$ cat src/rtl/seq_gen_if.sv
// Handshake bundle between the pattern generator and its pattern detector.
// The master side drives requests and detector returns; the slave side is the generator.
interface seq_gen_if #(
  parameter int unsigned CNT_W = 8
);
  logic             start;
  logic [CNT_W-1:0] len_hi;
  logic [CNT_W-1:0] len_lo;
  logic             K1;
  logic             K2;
  logic             A;
  logic             busy;
  logic             done;
  logic             err;

  modport master (
    output start, len_hi, len_lo, K1, K2,
    input  A, busy, done, err
  );

  modport slave (
    input  start, len_hi, len_lo, K1, K2,
    output A, busy, done, err
  );
endinterface

$ cat src/rtl/seq_gen.sv
// Emits a HI/LO/HI/LO pattern on A with programmable dwell lengths and checks
// the detector's K1/K2 return pulses against the pattern, flagging mismatches in err.
module seq_gen #(
  parameter int unsigned CNT_W = 8
) (
  input  logic     clk,
  input  logic     rst,
  seq_gen_if.slave bus
);

  typedef enum logic [2:0] {StIdle, StHi1, StLo1, StHi2, StLo2, StFin} state_e;

  localparam logic [CNT_W-1:0] CntOne = {{(CNT_W-1){1'b0}}, 1'b1};

  state_e           state_q, state_d;
  logic [CNT_W-1:0] cnt_q, cnt_d;
  logic [CNT_W-1:0] len_hi_q, len_hi_d;
  logic [CNT_W-1:0] len_lo_q, len_lo_d;
  logic             first_q, first_d;
  logic             a_q, a_d;
  logic             busy_q, busy_d;
  logic             done_q, done_d;
  logic             err_q, err_d;
  logic             k1_exp, k2_exp;

  // Counter load value for a phase: a zero length behaves as a one-cycle dwell.
  function automatic logic [CNT_W-1:0] load_val(input logic [CNT_W-1:0] len);
    return (len == '0) ? '0 : len - CntOne;
  endfunction

  always_comb begin
    state_d  = state_q;
    cnt_d    = cnt_q;
    len_hi_d = len_hi_q;
    len_lo_d = len_lo_q;
    first_d  = 1'b0;
    err_d    = err_q;
    k1_exp   = 1'b0;
    k2_exp   = 1'b0;

    unique case (state_q)
      StIdle: begin
        if (bus.start) begin
          len_hi_d = bus.len_hi;
          len_lo_d = bus.len_lo;
          err_d    = 1'b0;
          state_d  = StHi1;
          cnt_d    = load_val(bus.len_hi);
          first_d  = 1'b1;
        end
      end
      StHi1, StLo1, StHi2, StLo2: begin
        // Only the first cycle of HI2 / LO2 may carry a return pulse.
        k2_exp = first_q && (state_q == StHi2);
        k1_exp = first_q && (state_q == StLo2);
        if ((bus.K1 != k1_exp) || (bus.K2 != k2_exp)) begin
          err_d = 1'b1;
        end
        if (cnt_q != '0) begin
          cnt_d = cnt_q - CntOne;
        end else begin
          first_d = 1'b1;
          unique case (state_q)
            StHi1: begin
              state_d = StLo1;
              cnt_d   = load_val(len_lo_q);
            end
            StLo1: begin
              state_d = StHi2;
              cnt_d   = load_val(len_hi_q);
            end
            StHi2: begin
              state_d = StLo2;
              cnt_d   = load_val(len_lo_q);
            end
            default: begin
              state_d = StFin;
              cnt_d   = '0;
              first_d = 1'b0;
            end
          endcase
        end
      end
      StFin: begin
        state_d = StIdle;
      end
      default: begin
        state_d = StIdle;
        cnt_d   = '0;
      end
    endcase

    a_d    = (state_d == StHi1) || (state_d == StHi2);
    busy_d = (state_d == StHi1) || (state_d == StLo1) ||
             (state_d == StHi2) || (state_d == StLo2);
    done_d = (state_d == StFin);
  end

  always_ff @(posedge clk) begin
    if (!rst) begin
      state_q  <= StIdle;
      cnt_q    <= '0;
      len_hi_q <= '0;
      len_lo_q <= '0;
      first_q  <= 1'b0;
      a_q      <= 1'b0;
      busy_q   <= 1'b0;
      done_q   <= 1'b0;
      err_q    <= 1'b0;
    end else begin
      state_q  <= state_d;
      cnt_q    <= cnt_d;
      len_hi_q <= len_hi_d;
      len_lo_q <= len_lo_d;
      first_q  <= first_d;
      a_q      <= a_d;
      busy_q   <= busy_d;
      done_q   <= done_d;
      err_q    <= err_d;
    end
  end

  assign bus.A    = a_q;
  assign bus.busy = busy_q;
  assign bus.done = done_q;
  assign bus.err  = err_q;

endmodule

$ cat src/flat_wrapper.sv
// flat-port wrapper written by rule: the top's interface ports become plain ports
module seq_gen_flat 
#(
  parameter int unsigned CNT_W = 8
)
  (clk, rst, bus_start, bus_len_hi, bus_len_lo, bus_K1, bus_K2, bus_A, bus_busy, bus_done, bus_err);
  seq_gen_if #(.CNT_W(CNT_W)) bus_i ();
  input  logic clk;
  input  logic rst;
  input wire logic [$bits(bus_i.start)-1:0] bus_start;
  input wire logic [$bits(bus_i.len_hi)-1:0] bus_len_hi;
  input wire logic [$bits(bus_i.len_lo)-1:0] bus_len_lo;
  input wire logic [$bits(bus_i.K1)-1:0] bus_K1;
  input wire logic [$bits(bus_i.K2)-1:0] bus_K2;
  output wire logic [$bits(bus_i.A)-1:0] bus_A;
  output wire logic [$bits(bus_i.busy)-1:0] bus_busy;
  output wire logic [$bits(bus_i.done)-1:0] bus_done;
  output wire logic [$bits(bus_i.err)-1:0] bus_err;
  assign bus_i.start = bus_start;
  assign bus_i.len_hi = bus_len_hi;
  assign bus_i.len_lo = bus_len_lo;
  assign bus_i.K1 = bus_K1;
  assign bus_i.K2 = bus_K2;
  assign bus_A = bus_i.A;
  assign bus_busy = bus_i.busy;
  assign bus_done = bus_i.done;
  assign bus_err = bus_i.err;
  seq_gen #(.CNT_W(CNT_W)) u_core (.clk(clk), .rst(rst), .bus(bus_i));
endmodule
$ cat config.mk
export PLATFORM = asap7
export DESIGN_NAME = seq_gen_flat
export DESIGN_NICKNAME = d
export VERILOG_FILES = /design/src/rtl/seq_gen_if.sv /design/src/rtl/seq_gen.sv /design/src/flat_wrapper.sv
export SDC_FILE = /design/constraint.sdc
export NUM_CORES = 1
export LEC_CHECK = 0
export BUFFER_PORTS_ARGS = -buffer_cell BUFx2_ASAP7_75t_R
export CAP_MARGIN = 40
export CORE_MARGIN = 1
export CORE_UTILIZATION = 31
export CORNER = BC
export DETAILED_ROUTE_END_ITERATION = 16
export SYNTH_ARGS = -nofsm -noshare
export SYNTH_HDL_FRONTEND = slang
export SYNTH_SLANG_ARGS = --single-unit
$ cat constraint.sdc
# times in ps, capacitances in fF
create_clock -name clk -period 535 [get_ports clk]
set_input_delay 53.5 -clock clk [delete_from_list [all_inputs] [get_ports clk]]
set_output_delay 53.5 -clock clk [all_outputs]
set_load 1 [all_outputs]
; ---- Yosys cells after proc, flatten, opt, wreduce, memory -nomap -nowiden
; Cells that the tools add are included.
[word_totals]
register_bits = 32
inputBits = 21
output_inout_bits = 4
wordCells = 65
[op_classes]
n_addsub = 4
n_eq_ne = 14
mux = 18
n_bitwise = 1
reduce_logical = 19
[op_table]
columns = cell, count
row1 = $mux 8, 5
row2 = $sub 8x1->8 const B, 4
row3 = $logic_not 8->1, 3
row4 = $pmux 8 s3, 1
row5 = $pmux 8 s2, 1
row6 = $eq 3x2->1 const B, 4
row7 = $eq 3x3->1 const B, 4
row8 = $pmux 3 s3, 1
row9 = $reduce_bool 8->1, 1
row10 = $eq 3x1->1 const B, 2
row11 = $mux 3, 2
row12 = $pmux 3 s2, 1
row13 = $logic_or 1x1->1, 5
row14 = $mux 1, 5
row15 = $pmux 1 s2, 2
row16 = $reduce_and 2->1, 2
row17 = $reduce_or 4->1, 1
row18 = $logic_not 3->1, 1
row19 = $reduce_and 3->1, 1
row20 = $reduce_or 3->1, 1
row21 = $logic_and 1x1->1, 2
row22 = $ne 1x1->1, 2
row23 = $ne 2x1->1 const B, 1
row24 = $ne 2x2->1 const B, 1
row25 = other kinds (3), 3

; ---- Depth between registers and ports, before layout
; Gate-level depths: netlist of run 1.
[logic_depth]
ltp_word = 8
ltp_mapped = 7
depth_no_buf = 5

; ---- Worst setup path after synthesis of run 1
; OpenSTA, ideal clock, no wires.
[synth_path]
path_kind = reg-to-reg
startpoint = register u_core.len_hi_q[1]
endpoint = register u_core.cnt_q[3]
setup_ps = 10.1
t_arrival_ps = 183.9
t_required_ps = 524.9
slack_ps = 341.0
stages_incl_launch_ff = 6
n_path_buf = 0
synth_period_minus_slack_ps = 194.0
cell_sequence = DFFHQNx1 -> AND5x2 -> AOI211x1 -> AO221x1 -> OA211x2 -> OA211x2
[synth_between]
elab_chain_cells = 5
elab_cells_between_ends = 6
classes_between = add/sub: 1 / mux: 4 / reduce/logical: 1
[synth_lines]
columns = element, line_no
row1 = "start, declared", seq_gen.sv:17  ; logic [CNT_W-1:0] len_hi_q, len_hi_d;
row2 = "start signal, assigned", seq_gen.sv:113  ; len_hi_q <= len_hi_d;
row3 = $sub 8x1->8 / $logic_not 8->1 (equally long branches), seq_gen.sv:28  ; return (len == '0) ? '0 : len - CntOne;
row4 = $mux 8 (*), seq_gen.sv:28
row5 = $pmux 8 s2 (*), seq_gen.sv:63  ; unique case (state_q)
row6 = $mux 8 (*), seq_gen.sv:59  ; if (cnt_q != '0) begin
row7 = $pmux 8 s3 (*), seq_gen.sv:41  ; unique case (state_q)
row8 = "end signal, assigned", seq_gen.sv:112  ; cnt_q <= cnt_d;
row9 = "end, declared", seq_gen.sv:16  ; logic [CNT_W-1:0] cnt_q, cnt_d;
; Mark *: on every way between the ends. The rest lies on a longest branch, timed or not.
; A chain may end at the register's enable or synchronous reset.

; ---- Worst setup path after layout of run 1
[layout_path]
startpoint = register u_core.state_q[1]
endpoint = register u_core.a_q, in the netlist u_core.bus.A
[layout_between]
elab_chain_cells = 6
elab_cells_between_ends = 13
classes_between = eq/ne: 6 / mux: 4 / reduce/logical: 3
[layout_lines]
columns = element, line_no
row1 = "start, declared", seq_gen.sv:15  ; state_e state_q, state_d;
row2 = "start signal, assigned", seq_gen.sv:101  ; state_q <= StIdle;
row3 = "start signal, assigned", seq_gen.sv:111  ; state_q <= state_d;
row4 = $eq 3x2->1 / $eq 3x1->1 (equally long branches), "seq_gen.sv:41, seq_gen.sv:63"
row5 = $pmux 3 s3, seq_gen.sv:63
row6 = $mux 3, seq_gen.sv:59
row7 = $pmux 3 s2 (*), seq_gen.sv:41
row8 = $eq 3x1->1 / $eq 3x2->1 (equally long branches), seq_gen.sv:93  ; a_d = (state_d == StHi1) || (state_d == StHi2);
row9 = $logic_or 1x1->1 (*), seq_gen.sv:93
row10 = "end signal, assigned", seq_gen.sv:106  ; a_q <= 1'b0;
row11 = "end signal, assigned", seq_gen.sv:116  ; a_q <= a_d;
row12 = "end, declared", seq_gen.sv:20  ; logic a_q, a_d;
; Marked as above.

==> metrics.md, run 1 <==
| Metric | Value |
|---|---|
| Worst flop-to-flop path startpoint | u_core.state_q[1] |
| Later-pin clock latency in the skew report | roughly 38 ps |
| Die ar. | around 140 um2 |
| CTS tree | built |
| Clock group share of total power | between 10% and 20% |
| Number of hold buffers added after cts | 0 |
| 1st-iter DRT viols | 34 |
| Cell Rows | 36 |
| Via Count | approximately 2200 |
| # placed instances | 320 |
| Clk_skew | 3.177 ps |
| Cells after Synth | between 200 and 250 |
| Routed WL | approximately 560 um |
| Maxcap violations | 0 |
| Sw Share | 34.11% |
| Starting Density | 31.97% |
| Worst R2R End | u_core.bus.A |
| GPL Wtd Cong | between 0.5 and 0.6 |
| Most frequent cells in the layout | NAND2x1 (34), DFFHQNx1 (32), BUFx2 (31) |
| Worst hold margin | 33.62 ps |
| Max Freq | around 4500 MHz |
| Clk buf depth | 2 |
| DP HPWL | around 420 um |
| Sw power | 0.00009943 W |
| Fraction of layout cells with a size suffix above 1 | 41.80% |
| Core ar. | a little under 100 um2 |
| RSZ-0062 raised after global routing | false |
| Nets@finish | 276 |
| Min cycle time layout | about 220 ps |
| Worst Hold End | u_core.len_lo_q[0] |
| Clock transition at path regs | around 23 ps |
| Hold-critical path depth | 2 |
| Synth warn | 1 |
| Sink Count | 32 |
| Layout Cells excl Fill | ~330 |
| I/O Pins | 25 |
| PD cells | around 8500 nW/um2 |
| Hold Violations, Final | 0 |
| Startpoint Class | flop |
| CTS Buf Count | 5 |
| Least-Margin Pin Slew | 85.22 ps |
| Synth cell types | 32 |
| M2 wire length | about 230 um |
| Crit. End Element | flop |
| Vias in the first global route | just over 2000 |
| ANT cells | 0 |
| CP max FO | 14 |
| First-pass GRT wire length | between 900 and 1000 um |
| Pre-antenna DRT Iters | 2 |
| Hold_sp | bus_len_lo[0] |
| Die height | 11.95 um |
| M3 WL | between 200 and 300 um |
| Yosys reg bits | 32 |
| All-Layer GR Usage | under 10% |
| Seq pwr share | 43.3% |
| Commonest non-fill, non-tap cell in the layout | NAND2x1 |
| Drt drc | 0 |
| M4 wire len | 37 um |
| # setup viols final | 0 |
| Number of setup buffers added after CTS | 0 |
| Syn avg cell area | approximately 0.13 um2 |
| Leak | about 21 nW |
| Status | completed |
| Post-CTS sizing | 0 |
| CTS Root Cell | BUFx2 |
| Critical path class | reg2reg |
| Die X | about 12 um |
| VDD IR max | roughly 1.7 mV |
| Worst hold path type | in2reg |
| Vias per cell | about 6.6 |
| Final Max Tran Viols | 0 |
| Register area share after synthesis | 30.39% |
| R2r setup slk | ~310 ps |
| Post-synthesis cell area | a little over 30 um2 |
| Antenna-violating nets left | 0 |
| Worst slew margin | roughly 73% |
| Final Cycle Share | 41.39% |
| Total negative slack | 0 ps |
| Worst path required time | around 570 ps |
| CP Data Arrival Time | 261 ps |
| Port bufs | 24 |
| Worst-case reg-to-reg path depth | 5 |
| Largest net degree at the start of global routing | 32 |
| H-tree levels | 2 |
| Gate power share | about two fifths |
| Post-Syn Nets | roughly 260 |
| Area Growth Syn to Fin | 11.54% |
| GRT overflow | 0 |
| Wire per inst | around 1.7 um |
| Finished Core Util | a little over a third |
| P_int | between 0.00015 and 0.0002 W |
==> cell families after synthesis <==
kind of cell             Yosys count  synth area share (%)
buffers and inverters             29                 5.888
flip-flops                        32                 30.39
XOR/XNOR                          16                 8.357
adder cells (fa/ha/maj)            1                0.4274
AO/OA/AOI/OAI                     71                 27.07
AND/OR/NAND/NOR                   89                 27.87
==> power groups by stage <==
stage          Combinational [W]  Sequential [W]  Clock (W)
6_report                0.000113        0.000126  0.0000525
5_1_grt                 0.000118        0.000128  0.0000565
4_1_cts                 0.000113        0.000126  0.0000536
3_5_place_dp            0.000113        0.000130          0
3_3_place_gp            0.000112        0.000130          0
2_1_floorplan           0.000107        0.000123          0
==> Yosys cell counts <==
| cell | number | share of area, % |
|---|---|---|
| OA22x2 | 1 | 0.47 |
| BUFx2 | 12 | 2.8 |
| OA211x2 | 27 | 10 |
| BUFx3 | 2 | 0.57 |
| AND5x2 | 2 | 1.9 |
| MAJx2 | 1 | 0.43 |
| INVx1 | 14 | 2.0 |
| XNOR2x2 | 16 | 8.4 |
| AND4x2 | 2 | 0.76 |
| AO221x1 | 2 | 0.95 |
| DFFHQNx1 | 32 | 30 |
| OR3x1 | 6 | 1.7 |
| OR4x1 | 4 | 1.3 |
| AOI211x1 | 3 | 1.7 |
| AND4x1 | 7 | 2.3 |
| OR5x1 | 1 | 0.38 |
| AO21x1 | 10 | 2.8 |
| NOR2x1 | 4 | 1.1 |
| AND2x2 | 9 | 2.6 |
| AOI21x1 | 8 | 3.0 |
| OR2x2 | 6 | 1.7 |
| AOI221x1 | 1 | 0.66 |
| AOI22x1 | 1 | 0.47 |
| OAI21x1 | 4 | 1.5 |
| OA21x2 | 8 | 2.7 |
| AO221x2 | 1 | 0.52 |
| AO22x1 | 1 | 0.43 |
| AND3x4 | 1 | 0.66 |
| BUFx6f | 1 | 0.47 |
| AND3x1 | 13 | 3.7 |
| AO32x1 | 4 | 1.5 |
| NAND2x1 | 34 | 9.7 |
==> final cells by class <==
class                   count  area, um2
fillers                   478      61.80
flip-flops and latches     32      9.331
inverters                  14     0.6124
repair buffers             25      2.012
well taps                  72      2.100
clock buffers               8     0.6269
multi-input cells         177      19.57
==> worst max path at each step <==
stage                       start              end  slack (ps)  depth (start not counted)
2_1_floorplan  u_core.len_hi_q[1]  u_core.cnt_q[3]         341                          5
3_3_place_gp    u_core.state_q[1]   u_core.bus.err         285                          4
3_5_place_dp    u_core.state_q[1]     u_core.bus.A         308                          5
4_1_cts         u_core.state_q[1]     u_core.bus.A         315                          5
5_1_grt         u_core.state_q[1]     u_core.bus.A         305                          5
6_report        u_core.state_q[1]     u_core.bus.A         314                          5
==> routing by layer <==
| layer | share of wire (%) | GRT usage [%] | vias up |
|---|---|---|---|
| M1 | - | - | 894 |
| M2 | 41 | 11.74 | 1163 |
| M3 | 47 | 10.10 | 92 |
| M4 | 6.6 | 1.467 | 20 |
| M5 | 4.3 | 1.876 | 0 |
| M6 | 0 | 0 | 0 |
| M7 | 0 | 0 | - |
==> metrics by stage <==
| step | setup slack [ps] | total power, W | instance area (um2) |
|---|---|---|---|
| after global placement | 285.1 | 0.0002413 | 33.36 |
| after CTS | 314.6 | 0.0002930 | 34.25 |
| after floorplan | 341.0 | 0.0002291 | 30.71 |
| after global routing | 304.6 | 0.0003022 | 34.25 |
| after detailed placement | 308.1 | 0.0002425 | 33.62 |
| final | 313.5 | 0.0002915 | 34.25 |
==> flip-flops by register name, indices dropped and copies added (netlist names) <==
signal / cells
u_core.cnt_q: 8
u_core.len_hi_q: 8
u_core.len_lo_q: 8
u_core.state_q: 3
u_core.bus.A: 1
u_core.bus.busy: 1
u_core.bus.done: 1
u_core.bus.err: 1
u_core.first_q: 1
==> worst max-delay path, stage by stage (launching register included) <==
cell and delay [ps]:
DFFHQNx1 72, NAND2x1 38, XNOR2x2 41, OA22x2 24, AND3x4 21, OA211x2 26
(Power assumes the default switching activity.)
==> run 2: changes to the inputs <==
- clock period: 535 -> 180 ps (I/O delays scaled with it)
==> run 2 against run 1 <==
  * The flow now finishes with violations (setup timing)
  * Critical endpoint is now u_core.cnt_q[3]
  * Combinational power increased to 4.1 times the previous value
  * Utilization increased by 6.4 points
  * Via count increased by 11%
  * Largest power group is now combinational logic
  * Sequential cell count unchanged
==> metrics.md, run 2 (synthesis gave the netlist of run 1 again) <==
| Metric | Value |
|---|---|
| Final Max Tran Viols | 0 |
| Final worst slack | -1.839 ps |
| Pre-antenna DRT Iters | 2 |
| Startpoint Class | flop |
| Seq pwr share | 33.5% |
| Total negative slack | -1.839 ps |
| Failing checks | setup timing |
| ANT cells | 0 |
| Filler cells | just under 500 |
| # placed instances | 375 |
| Die ar. | roughly 140 um2 |
| Worst hold margin | about 1.9 ps |
| Clock transition at path regs | 25 ps |
| Cell Rows | 36 |
| Critical path class | reg2reg |
| Hold-critical path depth | 2 |
| Worst slew margin | around 84% |
| Vias in the first global route | approximately 2300 |
| Clock group share of total power | between 20 and 25% |
| Worst flop-to-flop path startpoint | u_core.len_hi_q[2] |
| Die height | approximately 12 um |
| Largest net degree at the start of global routing | 22 |
| Hold Violations, Final | 0 |
| Leak | around 28 nW |
| Top Registers | u_core.cnt_q: 8 flops, u_core.len_hi_q: 8 flops, u_core.len_lo_q: 8 flops |
| Sink Count | 32 |
| Crit. End Element | flop |
| Die X | around 12 um |
| Antenna-violating nets left | 0 |
| Worst path required time | approximately 220 ps |
| Commonest non-fill, non-tap cell in the layout | BUFx3 |
| Status | finished with violations |
| Crit. Startpoint | u_core.len_hi_q[2] |
| Vias per cell | a little over 6 |
| Starting Density | around a third |
| Layout Cells excl Fill | 395 |
| Maxcap violations | 0 |
| VDD IR max | just under 6 mV |
| Port bufs | 24 |
| Drt drc | 0 |
| Finished Core Util | around 42% |
| Hold_sp | bus_len_hi[4] |
| RSZ-0062 raised after global routing | true |
| I/O Pins | 25 |
| All-Layer GR Usage | under 10% |
| Later-pin clock latency in the skew report | roughly 38 ps |
| Least-Margin Pin Slew | ~52 ps |
| 1st-iter DRT viols | 41 |
| Min cycle time layout | between 150 and 200 ps |
| # setup viols final | 1 |
| CTS tree | built |
| PD cells | between 20000 and 30000 nW/um2 |
| Gate power share | between 40% and 50% |
| Via Count | between 2000 and 2500 |
| Sw power | 0.0003237 W |
| Clk buf depth | 2 |
| Max Freq | between 5000 and 6000 MHz |
| Fraction of layout cells with a size suffix above 1 | roughly 56% |
| DP HPWL | between 400 and 500 um |
| Nets@finish | about 340 |
| Clk_skew | between 3 and 4 ps |
| Most frequent cells in the layout | BUFx3 (57), BUFx2 (37), NAND2x1 (34) |
| CP max FO | 4 |
| Final Cycle Share | 101.0% |
| Worst hold path type | in2reg |
| Place WS | -6.431 ps |
| CTS Buf Count | 5 |
| Wire per inst | between 1.5 and 2 um |
| CP Data Arrival Time | between 200 and 250 ps |
| Core ar. | roughly 96 um2 |
| Area Growth Syn to Fin | 31.67% |
| GPL Wtd Cong | between 0.5 and 0.6 |
| CTS Root Cell | BUFx2 |
| H-tree levels | 2 |
| Worst-case reg-to-reg path depth | 6 |
| First-pass GRT wire length | a little over 1000 um |
| Routed WL | approximately 640 um |
| P_int | around 0.00071 W |
| GRT overflow | 0 |
| Sw Share | a little under a third |
## run 2: worst max-delay path, cell delays in order (launching register included)
cell      delay, ps
DFFHQNx2         49
BUFx3            16
AND3x1           21
XNOR2x2          25
AO221x1          20
OA211x2          27
OA211x2          22
## run 2: final timing paths
check,endpoint,slack [ps]
worst max register to register,u_core.cnt_q[3],-2
worst min register to register,u_core.cnt_q[7],55
worst max-delay path,u_core.cnt_q[3],-2
worst min-delay path,u_core.len_hi_q[4],2
## run 2: power groups by stage
stage          registers, W  logic, W  clock network (W)
2_1_floorplan      0.000366  0.000318                  0
3_3_place_gp       0.000357  0.000453                  0
3_5_place_dp       0.000358  0.000454                  0
4_1_cts            0.000347  0.000463           0.000227
5_1_grt            0.000349  0.000484           0.000235
6_report           0.000347  0.000465           0.000223
## run 2: what timing repair did
action	in CTS	in global routing
hold endpoints to repair	8	0
gates resized for setup	0	2
pin swaps	5	4
setup buffers	2	2
hold buffers	8	0
setup endpoints to repair	2	7
## run 2: stage by stage
stage | instance area, um2 | total power [W]
2_1_floorplan | 30.82 | 0.0006837
3_3_place_gp | 38.52 | 0.0008095
3_5_place_dp | 38.52 | 0.0008118
4_1_cts | 40.23 | 0.001036
5_1_grt | 40.43 | 0.001068
6_report | 40.43 | 0.001035
## run 2: layout make-up
class / instances / area, um2 / area share [%]
multi-input combinational: 177 / 19.60 / 48.47
sequential: 32 / 9.419 / 23.30
timing repair buffer: 92 / 7.757 / 19.19
tap: 72 / 2.100 / 5.193
clock buffer: 8 / 0.9477 / 2.344
inverter: 14 / 0.6124 / 1.515
## run 2: metal layers
| layer | wire length [um] | GRT usage, % |
|---|---|---|
| M7 | 0 | 0 |
| M6 | 0 | 0 |
| M5 | 21 | 1.400 |
| M2 | 269 | 12.88 |
| M4 | 33 | 1.524 |
| M3 | 311 | 11.57 |
==> run 3: changes to the inputs <==
- CELL_PAD_IN_SITES_DETAIL_PLACEMENT: default -> 1
- CELL_PAD_IN_SITES_GLOBAL_PLACEMENT: default -> 1
- PLACE_DENSITY_LB_ADDON: default -> 0.1
==> run 3 against run 2 <==
  * The run still ends with setup timing unresolved
  * Global-route usage increased by 1.0 points
  * Sequential power barely moved
  * Clock power rose by 16%
  * Utilization up 0.97 points
  * Via count is 3.5% higher
  * Critical path type unchanged
  * Largest power group unchanged
  * Highest routed layer unchanged
==> metrics.md, run 3 (synthesis gave the netlist of run 1 again) <==
| Metric | Value |
|---|---|
| Finished Core Util | between 40% and 50% |
| Layout Cells excl Fill | around 400 |
| Clock transition at path regs | 28 ps |
| Port bufs | 24 |
| Most frequent cells in the layout | BUFx3 (50), BUFx2 (40), NAND2x1 (32) |
| Critical path class | reg2reg |
| Starting Density | around a third |
| Die height | between 10 and 15 um |
| VDD IR max | ~7.0 mV |
| Max Freq | ~5400 MHz |
| Fraction of layout cells with a size suffix above 1 | roughly 58% |
| Startpoint Class | flop |
| Top Registers | u_core.cnt_q: 8 flops, u_core.len_hi_q: 8 flops, u_core.len_lo_q: 8 flops |
| Nets@finish | approximately 350 |
| Pre-antenna DRT Iters | 3 |
| Clk_skew | approximately 4.7 ps |
| Worst slew margin | 79.37% |
| GPL Wtd Cong | around 0.54 |
| 1st-iter DRT viols | 60 |
| Vias per cell | ~6.3 |
| Total negative slack | -5.054 ps |
| Min cycle time layout | 183.5 ps |
| Hold Violations, Final | 0 |
| Filler cells | 630 |
| Maxcap violations | 0 |
| Later-pin clock latency in the skew report | around 40 ps |
| Crit path cell chain | BUFx3 -> AND4x2 -> XNOR2x2 -> AO221x1 -> OA211x2 -> OA211x2 |
| Die ar. | around 140 um2 |
| CP max FO | 3 |
| # setup viols final | 2 |
| Total power | 0.001089 W |
| First-pass GRT wire length | ~1200 um |
| M4 wire len | roughly 28 um |
| # placed instances | between 300 and 400 |
| Worst hold path type | in2reg |
| Worst hold margin | 3.614 ps |
| Vias in the first global route | approximately 2500 |
| All-Layer GR Usage | 6.682% |
| Leak | ~29 nW |
| CTS Root Cell | BUFx2 |
| Largest net degree at the start of global routing | 26 |
| Final Max Tran Viols | 0 |
| RSZ-0062 raised after global routing | true |
| M2 wire length | 327 um |
| Via Count | 2490 |
| H-tree levels | 2 |
| GRT overflow | 0 |
| Routed WL | around 730 um |
| Cell Rows | 36 |
| Core ar. | roughly 96 um2 |
| Final worst slack | -3.538 ps |
| Worst path required time | 219 ps |
| Failing checks | setup timing |
| M3 WL | between 300 and 400 um |
| Commonest non-fill, non-tap cell in the layout | BUFx3 |
| Die X | roughly 12 um |
| CTS Buf Count | 5 |
| Critical Path Max Stage Delay | 49 ps |
| Antenna-violating nets left | 0 |
| Final Cycle Share | 102.0% |
| Wire per inst | between 1.5 and 2 um |
| Area Growth Syn to Fin | 34.71% |
| DP HPWL | 563.9 um |
| I/O Pins | 25 |
| Least-Margin Pin Slew | 66.02 ps |
| Crit-path most repeated cell | OA211x2 |
| PD cells | 26320 nW/um2 |
| ANT cells | 0 |
| Drt drc | 0 |
| Status | finished with violations |
| Crit. End Element | flop |
| Clk buf depth | 2 |
| Sink Count | 32 |
| CP Data Arrival Time | between 200 and 250 ps |
| CTS tree | built |
| Crit-path slowest cell | DFFHQNx2 |
[run 3: changes by cell type in the layout (fill, tap and decap cells not counted), sizes merged]
cell / change
BUF: +2
INV: +1
[run 3: metrics by stage]
step	setup WS, ps	area [um2]
after CTS	-3.527	40.66
after floorplan	-9.821	30.82
after global routing	-6.777	41.36
final	-3.538	41.36
after global placement	-6.545	38.78
after detailed placement	-6.912	38.78
[run 3: path summary, 6_finish.rpt]
path,from,to,slack [ps],cells after the start
setup / recovery,u_core.len_hi_q[2],u_core.cnt_q[4],-4,6
hold / removal,bus_len_hi[6],u_core.len_hi_q[6],4,2
setup reg to reg,u_core.len_hi_q[2],u_core.cnt_q[4],-4,6
hold reg to reg,u_core.cnt_q[7],u_core.cnt_q[7],56,2
[run 3: what timing repair did]
| item | 4_1_cts | 5_1_grt |
|---|---|---|
| setup buffers | 1 | 2 |
| cloned | 0 | 2 |
| gates resized for setup | 2 | 10 |
| setup endpoints to repair | 10 | 18 |
| pin swaps | 3 | 12 |
| hold endpoints to repair | 9 | 0 |
| hold buffers | 9 | 0 |
[run 3: routing by layer]
metal	vias to the layer above	global-route usage, %	share of wire (%)
M1	1034	-	-
M2	1372	15.51	45
M3	66	13.54	48
M4	18	1.783	3.8
M5	0	1.638	2.6
M6	0	0	0
M7	-	0	0
[run 3: where the power goes]
group	switching, W	internal [W]	total (W)
Clock	0.000106	0.000152	0.000258
Combinational	0.000207	0.000278	0.000485
Sequential	0.0000264	0.000320	0.000346
Total	0.000339	0.000749	0.00109
[run 3: critical path, delay by kind of cell, from the launching register on]
kind | cells | cell delay, ps
compound gates | 3 | 66
flops | 1 | 49
xor+xnor | 1 | 25
simple gates | 1 | 24
buf+inv | 1 | 17
[run 3: cell type report]
class                      count  area [um2]  area share, %
timing repair buffer          95       8.384          20.27
clock inverter                 1     0.07290         0.1762
clock buffer                   7       1.035          2.503
tap                           72       2.100          5.076
multi-input combinational    177       19.73          47.69
sequential                    32       9.433          22.81
inverter                      14      0.6124          1.480
